--- config.mk ---
export PLATFORM = asap7
export DESIGN_NAME = mips_multicycle_ctrl
export DESIGN_NICKNAME = d
export VERILOG_FILES = /design/src/rtl/mips_ctrl_pkg.sv /design/src/rtl/mips_multicycle_ctrl_alu_decoder.sv /design/src/rtl/mips_multicycle_ctrl.sv
export SDC_FILE = /design/constraint.sdc
export NUM_CORES = 1
export LEC_CHECK = 0
export ABC_AREA = 0
export BUFFER_PORTS_ARGS = -buffer_cell BUFx2_ASAP7_75t_R
export CORE_MARGIN = 3
export CORE_UTILIZATION = 43
export CORNER = WC
export CTS_CLUSTER_DIAMETER = 20
export CTS_CLUSTER_SIZE = 14
export DETAILED_ROUTE_END_ITERATION = 8
export PLACE_DENSITY_LB_ADDON = 0.15
export SYNTH_ARGS = -nofsm -noshare
export SYNTH_HDL_FRONTEND = slang
export SYNTH_SLANG_ARGS = --single-unit
export TNS_END_PERCENT = 30
--- constraint.sdc ---
# times in ps, capacitances in fF
create_clock -name clk -period 370 [get_ports clk]
set_input_delay 74 -clock clk [delete_from_list [all_inputs] [get_ports clk]]
set_output_delay 74 -clock clk [all_outputs]
set_load 3 [all_outputs]
--- src/rtl/mips_ctrl_pkg.sv ---
// Shared encodings for the multicycle MIPS control unit:
// FSM states, opcode/funct fields, ALU codes and mux selects.
package mips_ctrl_pkg;

  localparam logic [3:0] S_FETCH   = 4'd0;
  localparam logic [3:0] S_DECODE  = 4'd1;
  localparam logic [3:0] S_MEMADR  = 4'd2;
  localparam logic [3:0] S_MEMRD   = 4'd3;
  localparam logic [3:0] S_MEMWB   = 4'd4;
  localparam logic [3:0] S_MEMWR   = 4'd5;
  localparam logic [3:0] S_EXECUTE = 4'd6;
  localparam logic [3:0] S_ALUWB   = 4'd7;
  localparam logic [3:0] S_ADDIEX  = 4'd8;
  localparam logic [3:0] S_ADDIWB  = 4'd9;
  localparam logic [3:0] S_BRANCH  = 4'd10;
  localparam logic [3:0] S_JUMP    = 4'd11;
  localparam logic [3:0] S_EXC     = 4'd12;

  localparam logic [5:0] OP_RTYPE = 6'b000000;
  localparam logic [5:0] OP_LW    = 6'b100011;
  localparam logic [5:0] OP_SW    = 6'b101011;
  localparam logic [5:0] OP_BEQ   = 6'b000100;
  localparam logic [5:0] OP_ADDI  = 6'b001000;
  localparam logic [5:0] OP_J     = 6'b000010;

  localparam logic [5:0] FN_ADD = 6'b100000;
  localparam logic [5:0] FN_SUB = 6'b100010;
  localparam logic [5:0] FN_AND = 6'b100100;
  localparam logic [5:0] FN_OR  = 6'b100101;
  localparam logic [5:0] FN_SLT = 6'b101010;

  localparam logic [2:0] ALU_AND = 3'b000;
  localparam logic [2:0] ALU_OR  = 3'b001;
  localparam logic [2:0] ALU_ADD = 3'b010;
  localparam logic [2:0] ALU_SUB = 3'b110;
  localparam logic [2:0] ALU_SLT = 3'b111;

  localparam logic [1:0] ALUOP_ADD   = 2'b00;
  localparam logic [1:0] ALUOP_SUB   = 2'b01;
  localparam logic [1:0] ALUOP_FUNCT = 2'b10;

  localparam logic [1:0] SRCB_B     = 2'b00;
  localparam logic [1:0] SRCB_FOUR  = 2'b01;
  localparam logic [1:0] SRCB_IMM   = 2'b10;
  localparam logic [1:0] SRCB_IMMSH = 2'b11;

  localparam logic [1:0] PCSRC_ALU    = 2'b00;
  localparam logic [1:0] PCSRC_ALUOUT = 2'b01;
  localparam logic [1:0] PCSRC_JUMP   = 2'b10;

endpackage

--- src/rtl/mips_multicycle_ctrl_alu_decoder.sv ---
// Maps (ALUOp, funct) to the 3-bit ALU code and flags
// funct values the ALU does not implement.
module alu_decoder
  import mips_ctrl_pkg::*;
(
  input  logic [1:0] aluop_i,
  input  logic [5:0] funct_i,
  output logic [2:0] alucontrol_o,
  output logic       illegal_o
);

  always_comb begin
    alucontrol_o = ALU_ADD;
    illegal_o    = 1'b0;
    case (aluop_i)
      ALUOP_ADD: alucontrol_o = ALU_ADD;
      ALUOP_SUB: alucontrol_o = ALU_SUB;
      ALUOP_FUNCT: begin
        case (funct_i)
          FN_ADD:  alucontrol_o = ALU_ADD;
          FN_SUB:  alucontrol_o = ALU_SUB;
          FN_AND:  alucontrol_o = ALU_AND;
          FN_OR:   alucontrol_o = ALU_OR;
          FN_SLT:  alucontrol_o = ALU_SLT;
          default: begin
            alucontrol_o = ALU_AND;
            illegal_o    = 1'b1;
          end
        endcase
      end
      default: alucontrol_o = ALU_ADD;
    endcase
  end

endmodule

--- src/rtl/mips_multicycle_ctrl.sv ---
// Multicycle MIPS control FSM: Moore-decoded datapath controls,
// branch resolution on zero, overflow/illegal-op exceptions.
module mips_multicycle_ctrl
  import mips_ctrl_pkg::*;
(
  input  logic       clk,
  input  logic       reset,
  input  logic [5:0] opcode,
  input  logic [5:0] funct,
  input  logic       zero,
  input  logic       overflow,
  output logic [2:0] ALUcontrol,
  output logic       ALUSrcA,
  output logic [1:0] ALUSrcB,
  output logic [1:0] PCSrc,
  output logic       PCEn,
  output logic       IorD,
  output logic       MemWrite,
  output logic       IRWrite,
  output logic       RegWrite,
  output logic       RegDst,
  output logic       MemtoReg,
  output logic       exception,
  output logic       exc_cause
);

  logic [3:0] state_q, state_d;
  logic       ovf_q, ovf_d;
  logic       exc_cause_q, exc_cause_d;
  logic       sw_q, sw_d;
  logic [1:0] aluop;
  logic       alu_en;
  logic [2:0] dec_ctl;
  logic       dec_illegal;
  logic       pcen_c, memw_c, irw_c, regw_c, exc_c;

  alu_decoder u_dec (
    .aluop_i      (aluop),
    .funct_i      (funct),
    .alucontrol_o (dec_ctl),
    .illegal_o    (dec_illegal)
  );

  always_comb begin
    state_d     = state_q;
    ovf_d       = ovf_q;
    exc_cause_d = exc_cause_q;
    sw_d        = sw_q;
    aluop       = ALUOP_ADD;
    alu_en      = 1'b0;
    ALUSrcA     = 1'b0;
    ALUSrcB     = SRCB_B;
    PCSrc       = PCSRC_ALU;
    IorD        = 1'b0;
    RegDst      = 1'b0;
    MemtoReg    = 1'b0;
    pcen_c      = 1'b0;
    memw_c      = 1'b0;
    irw_c       = 1'b0;
    regw_c      = 1'b0;
    exc_c       = 1'b0;
    case (state_q)
      S_FETCH: begin
        alu_en  = 1'b1;
        ALUSrcB = SRCB_FOUR;
        irw_c   = 1'b1;
        pcen_c  = 1'b1;
        state_d = S_DECODE;
      end
      S_DECODE: begin
        alu_en  = 1'b1;
        ALUSrcB = SRCB_IMMSH;
        sw_d    = (opcode == OP_SW);
        unique case (1'b1)
          (opcode == OP_LW) || (opcode == OP_SW):
            state_d = S_MEMADR;
          opcode == OP_RTYPE: state_d = S_EXECUTE;
          opcode == OP_BEQ:   state_d = S_BRANCH;
          opcode == OP_ADDI:  state_d = S_ADDIEX;
          opcode == OP_J:     state_d = S_JUMP;
          default: begin
            state_d     = S_EXC;
            exc_cause_d = 1'b1;
          end
        endcase
      end
      S_MEMADR: begin
        alu_en  = 1'b1;
        ALUSrcA = 1'b1;
        ALUSrcB = SRCB_IMM;
        state_d = sw_q ? S_MEMWR : S_MEMRD;
      end
      S_MEMRD: begin
        IorD    = 1'b1;
        state_d = S_MEMWB;
      end
      S_MEMWB: begin
        MemtoReg = 1'b1;
        regw_c   = 1'b1;
        state_d  = S_FETCH;
      end
      S_MEMWR: begin
        IorD    = 1'b1;
        memw_c  = 1'b1;
        state_d = S_FETCH;
      end
      S_EXECUTE: begin
        alu_en  = 1'b1;
        ALUSrcA = 1'b1;
        aluop   = ALUOP_FUNCT;
        // only add/sub can trap; logical and slt ops clear it
        ovf_d   = overflow &
                  ((funct == FN_ADD) || (funct == FN_SUB));
        if (dec_illegal) begin
          state_d     = S_EXC;
          exc_cause_d = 1'b1;
          ovf_d       = 1'b0;
        end else begin
          state_d = S_ALUWB;
        end
      end
      S_ALUWB: begin
        RegDst = 1'b1;
        regw_c = ~ovf_q;
        if (ovf_q) begin
          state_d     = S_EXC;
          exc_cause_d = 1'b0;
        end else begin
          state_d = S_FETCH;
        end
      end
      S_ADDIEX: begin
        alu_en  = 1'b1;
        ALUSrcA = 1'b1;
        ALUSrcB = SRCB_IMM;
        ovf_d   = overflow;
        state_d = S_ADDIWB;
      end
      S_ADDIWB: begin
        regw_c = ~ovf_q;
        if (ovf_q) begin
          state_d     = S_EXC;
          exc_cause_d = 1'b0;
        end else begin
          state_d = S_FETCH;
        end
      end
      S_BRANCH: begin
        alu_en  = 1'b1;
        ALUSrcA = 1'b1;
        aluop   = ALUOP_SUB;
        PCSrc   = PCSRC_ALUOUT;
        pcen_c  = zero;
        state_d = S_FETCH;
      end
      S_JUMP: begin
        PCSrc   = PCSRC_JUMP;
        pcen_c  = 1'b1;
        state_d = S_FETCH;
      end
      S_EXC: begin
        exc_c   = 1'b1;
        state_d = S_FETCH;
      end
      default: state_d = S_FETCH;
    endcase
  end

  assign ALUcontrol = alu_en ? dec_ctl : 3'b000;
  assign PCEn       = pcen_c & ~reset;
  assign MemWrite   = memw_c & ~reset;
  assign IRWrite    = irw_c & ~reset;
  assign RegWrite   = regw_c & ~reset;
  assign exception  = exc_c & ~reset;
  assign exc_cause  = exc_cause_q;

  always_ff @(posedge clk) begin
    if (reset) begin
      state_q     <= S_FETCH;
      ovf_q       <= 1'b0;
      exc_cause_q <= 1'b0;
      sw_q        <= 1'b0;
    end else begin
      state_q     <= state_d;
      ovf_q       <= ovf_d;
      exc_cause_q <= exc_cause_d;
      sw_q        <= sw_d;
    end
  end

endmodule
==> impl_metrics.yaml, run 1 <==
floorplanning:
  die_h_um: 11.5
  dieArea_um2: 133
  num_io_pins: 33
  coreArea_um2: 28.0
  initial_core_util: 0.470
  fp.dieW_um: 11.5
  num_rows: 19
outcome:
  violations: "setup timing"
  status: "complete, but fails checks"
sta:
  drv_slew: 0
  finalCritPeriodShare: 1.17
  finalClockSkew_ps: 6.59
  rsz0062_at_grt: "yes"
  timing.fmax_ghz: 2.31
  setup_viol: 17
  whs_ps: 33.5
  hold_violations: 0
  worstMarginPinSlew_ps: 97.9
  max_slew_margin: 0.694
  setup_ws_ps: -62.3
  finalCriticalPeriod_ps: 432
yosys:
  synthArstFlopShare: 0
  synth_nets: 140
  netlist_area_um2: 13.1
  ys.flop_type: "DFFHQNx1"
  ys_seq_elements: 7
  yosysWarningCount: 1
  synth_cell_type_count: 28
  netlist_instances: 124
  syn_avg_cell_area_um2: 0.106
  seq_area_frac_synth: 0.155
grt:
  use_m2: 0.0773
  grt_pass1_wl_um: 701
  globalRoutem4Util: 0.0186
  top_usage_layer: "M2"
  grt.overflow.total: 0
  grt_max_degree: 9
  grt_pass1_vias: 1404
  track_usage: 0.0404
  grt_use_m3: 0.0720
cells_and_area:
  area_growth_pct: 56.0
  layout.nets: 203
  antenna_cells: 0
  final_cell_area_um2: 20.5
  fill_cells: 145
  fin_cells: 224
  drive_above_1_share: 0.640
clock_network:
  cts_buffer_depth: 2
  cts_tree: "done"
  insertion_delay_ps: 59
  cts-root-buf: "BUFx2"
  clock_sinks: 7
  htree_levels: 1
  clk_pin_slew_worst_paths_ps: 30
  cts_made_buffers: 3
pwr:
  total_power_mw: 0.169
  irDropWorstVdd_mv: 5.85
  leakagePower_nw: 326
  power_density_nw_per_um2: 8230
worst_hold_path:
  min_path_type: "primary input to register"
critical_path:
  crit_path_end_kind: "output port"
  cp_max_fo: 7
  cp-start-kind: "register"
  cp.required_ps: 296
  crit_arrival_ps: 358
  path_class: "register to output port"
drt:
  postRouteWirelength_um: 457
  drt_iter0_drc: 24
  wl_per_cell_um: 2.04
  ant_nets: 0
  routed-via-count: 1461
  drc: 0
  first_pass_iters: 2
  viasPerCell: 6.52
place:
  dpl.hpwl_um: 353
  dp.cells: 213
  gp_congestion: 0.477
  post-place-ws_ps: -17.0
  place_area_um2: 18.1
  portBuffers: 32
job:
  cap_violations: 0
==> power by group <==
group	leakage [nW]	internal, mW	switching, mW	total [mW]
combinational	300	0.0660	0.0512	0.118
clock	7.07	0.0152	0.00769	0.0229
sequential	18.8	0.0236	0.00459	0.0282
==> stage by stage <==
step,TNS (ps),util
floorplan,0,-
global placement,-39.7,0.647
detailed placement,-85.3,0.647
CTS,-706,0.729
global route,-884,0.733
finish,-746,0.733
==> synth_stat cells, drive strengths merged, types with 3 or more instances <==
| library cell | n | area, um^2 |
|---|---|---|
| OR4 | 5 | 0.510 |
| OA211 | 5 | 0.583 |
| AND3 | 12 | 1.05 |
| NAND2 | 5 | 0.496 |
| OR3 | 5 | 0.437 |
| OR2 | 4 | 0.350 |
| OA21 | 11 | 1.12 |
| AOI21 | 5 | 0.583 |
| INV | 13 | 0.583 |
| AO32 | 5 | 0.583 |
| AO21 | 8 | 0.700 |
| DFFHQN | 7 | 2.04 |
| BUF | 8 | 0.744 |
| AND2 | 17 | 1.49 |
| NOR2 | 3 | 0.262 |
==> layout by cell type (no fill, tap or decap), drive strengths merged <==
cell    count
BUF        70
AND2       17
INV        13
AND3       12
OA21       11
AO21        8
DFFHQN      7
AO32        5
AOI21       5
OR4         5
OA211       5
OR3         5
NAND2       5
OR2         4
NOR2        3
AND4        2
AOI211      2
OAI21       1
XOR2        1
NAND3       1
AOI22       1
XNOR2       1
AO222       1
AO22        1
==> final cells by class <==
cell class,instances,area [um^2],area share
well taps,38,1.11,0.0541
clock buffers,4,0.423,0.0206
multi-input cells,96,10.4,0.508
repair buffers,66,5.89,0.287
flip-flops and latches,7,2.04,0.0996
inverters,13,0.627,0.0306
==> logic make-up (layout without fill, tap and decap cells) <==
kind of cell,after synthesis,after routing,synth area share
AND/OR/NAND/NOR,54,54,0.377
buffers and inverters,21,83,0.101
AO/OA/AOI/OAI,40,40,0.342
flip-flops,7,7,0.155
XOR/XNOR,2,2,0.0244
==> timing repair <==
item,in CTS,in global routing
resized for setup,38,3
setup buffers,6,1
setup endpoints to repair,19,19
pin swaps,15,0
hold buffers,0,0
==> worst paths after layout <==
check | cells after the start | end | slack, ps | startpoint
worst max-delay path | 7 | RegWrite | -62 | state_q[1]
worst min-delay path | 2 | sw_q | 34 | reset
worst max register to register | 7 | exc_cause | -25 | state_q[0]
worst min register to register | 1 | exc_cause | 86 | exc_cause
==> sequential cells by signal, summed over array words and instances (netlist names) <==
signal / count
ovf_q: 1
state_q: 4
exc_cause: 1
sw_q: 1
==> metal layers <==
metal  routed length, um  part of all wire
M2                   146              0.32
M4                    60              0.13
M5                    45             0.098
M7                     0                 0
M6                     0                 0
M3                   205              0.45
==> worst max-delay path, stage by stage (launching register included) <==
cell	delay [ps]
DFFHQNx1	84
BUFx6f	39
AND2x4	31
AND2x2	32
AO21x1	39
AOI21x1	21
NOR2x1	17
BUFx3	34
(Power assumes the default switching activity.)
==> run 2: changes to the inputs <==
- CORE_UTILIZATION: 43 -> 40
==> run 2 against run 1 <==
The run still ends with setup timing unresolved. Setup slack worse by 1.0 ps. Count of clock-buffer cells in the layout unchanged. Critical endpoint unchanged. Via count down 4.4%. Sequential power shrank 2%. Highest routed layer unchanged.
==> impl_metrics.yaml, run 2 (synthesis gave the netlist of run 1 again) <==
outcome:
  status: "complete, but fails checks"
  violations: "setup timing"
drt:
  drt_iter0_drc: 37
  m4_length_um: 63
  postRouteWirelength_um: 420
  wl_m2_um: 140
  ant_nets: 0
  drc: 0
  top_layer: "M5"
  routed-via-count: 1397
  first_pass_iters: 3
  wl_m3_um: 174
  viasPerCell: 6.41
  wl_per_cell_um: 1.93
cells_and_area:
  fill_cells: 189
  top_register: "state_q"
  layout.nets: 195
  drive_above_1_share: 0.612
  final_cell_area_um2: 19.6
  layout_common_cells: "39 x BUFx2, 13 x AND2x2, 11 x OA21x2, 11 x BUFx6f, 11 x BUFx3"
  area_growth_pct: 49.4
  final_common_cell: "BUFx2"
  antenna_cells: 0
  largest_reg_flops: 4
grt:
  grt_pass1_vias: 1299
  track_usage: 0.0360
  grt_pass1_wl_um: 636
  grt.overflow.total: 0
  grt_max_degree: 9
clock_network:
  post_cts_hold_buffer_count: 0
  cts-root-buf: "BUFx2"
  htree_levels: 1
  cts_buffer_depth: 2
  cts_tree: "done"
  cts_made_buffers: 3
  clock_sinks: 7
  clk_pin_slew_worst_paths_ps: 29
  insertion_delay_ps: 58
pwr:
  seq_power_share: 0.172
  total_power_mw: 0.160
  clock_power_share: 0.143
  comb_power_share: 0.685
  power_density_nw_per_um2: 8170
  switching_share: 0.383
  leakagePower_nw: 304
  switchingPower_mw: 0.0614
  p_int_mw: 0.0986
  irDropWorstVdd_mv: 4.44
floorplanning:
  coreArea_um2: 30.6
  dieArea_um2: 138
  die_h_um: 11.7
  initial_core_util: 0.429
  num_rows: 20
  fp.dieW_um: 11.7
  num_io_pins: 33
critical_path:
  cp.required_ps: 296
  cpPeakStageDelay_ps: 83
  critical_path_buf_inv_count: 2
  path_class: "register to output port"
  crit_arrival_ps: 359
  cp-start-kind: "register"
  crit_chain: "BUFx6f > AND2x4 > AND2x2 > AO21x1 > AOI21x1 > NOR2x1 > BUFx3"
  slowest_stage: "DFFHQNx1"
  cp_max_fo: 8
  crit_path_end_kind: "output port"
  critPathTopFamily: "flip-flops"
job:
  cap_violations: 0
sta:
  drv_slew: 0
  setup_viol: 17
  timing.fmax_ghz: 2.31
  max_slew_margin: 0.754
  setup_ws_ps: -63.3
  hold_violations: 0
  worstMarginPinSlew_ps: 78.8
  finalCriticalPeriod_ps: 433
  fin_setup_tns_ps: -760
  finalCritPeriodShare: 1.17
  rsz0062_at_grt: "yes"
  finalClockSkew_ps: 5.28
place:
  post-place-ws_ps: -14.8
  portBuffers: 32
  dpl.hpwl_um: 341
  place_area_um2: 17.9
  gp_congestion: 0.487
worst_hold_path:
  min_path_type: "primary input to register"
## run 2: cell types whose count changed in the layout (fill, tap and decap cells not counted)
cell    delta
BUFx2      -4
INVx2      -1
AND3x1     +1
AND3x2     +1
INVx1      +1
AND3x4     -2
BUFx6f     -1
BUFx3      -3
## run 2: area by class of cell
class                   count  area, um^2  share of cell area
multi-input cells          96        10.2               0.519
repair buffers             58        5.19               0.264
flip-flops and latches      7        2.04               0.104
well taps                  40        1.17              0.0594
inverters                  13       0.612              0.0312
clock buffers               4       0.423              0.0215
## run 2: stage by stage
step | cells | utilization | hold slack, ps
2_1_floorplan | 124 | - | 65.3
3_3_place_gp | 210 | 0.585 | 85.4
3_5_place_dp | 210 | 0.585 | 85.4
4_1_cts | 217 | 0.632 | 36.4
5_1_grt | 218 | 0.641 | 32.4
6_report | 218 | 0.641 | 34.5
## run 2: final timing paths
path	startpoint	end	slack, ps	cells past startpoint
setup / recovery	state_q[1]	RegWrite	-63	7
hold / removal	reset	sw_q	34	2
setup reg to reg	state_q[3]	exc_cause	-4	7
hold reg to reg	exc_cause	exc_cause	87	1
## run 2: layer usage
layer | GRT usage | vias to the layer above
M7 | 0 | -
M6 | 0 | 0
M5 | 0.0258 | 0
M4 | 0.0221 | 20
M3 | 0.0619 | 91
M2 | 0.0690 | 734
M1 | - | 552
## run 2: timing repair
action,4_1_cts,5_1_grt
pin swaps,6,2
gates resized for setup,26,5
setup endpoints to repair,16,17
setup buffers,3,1
## run 2: power by group through the flow
| stage | Combinational [mW] | Clock, mW | Sequential (mW) |
|---|---|---|---|
| 4_1_cts | 0.107 | 0.0226 | 0.0276 |
| 3_5_place_dp | 0.0954 | 0 | 0.0283 |
| 2_1_floorplan | 0.0686 | 0 | 0.0272 |
| 6_report | 0.110 | 0.0229 | 0.0276 |
| 5_1_grt | 0.115 | 0.0241 | 0.0279 |
| 3_3_place_gp | 0.0949 | 0 | 0.0282 |
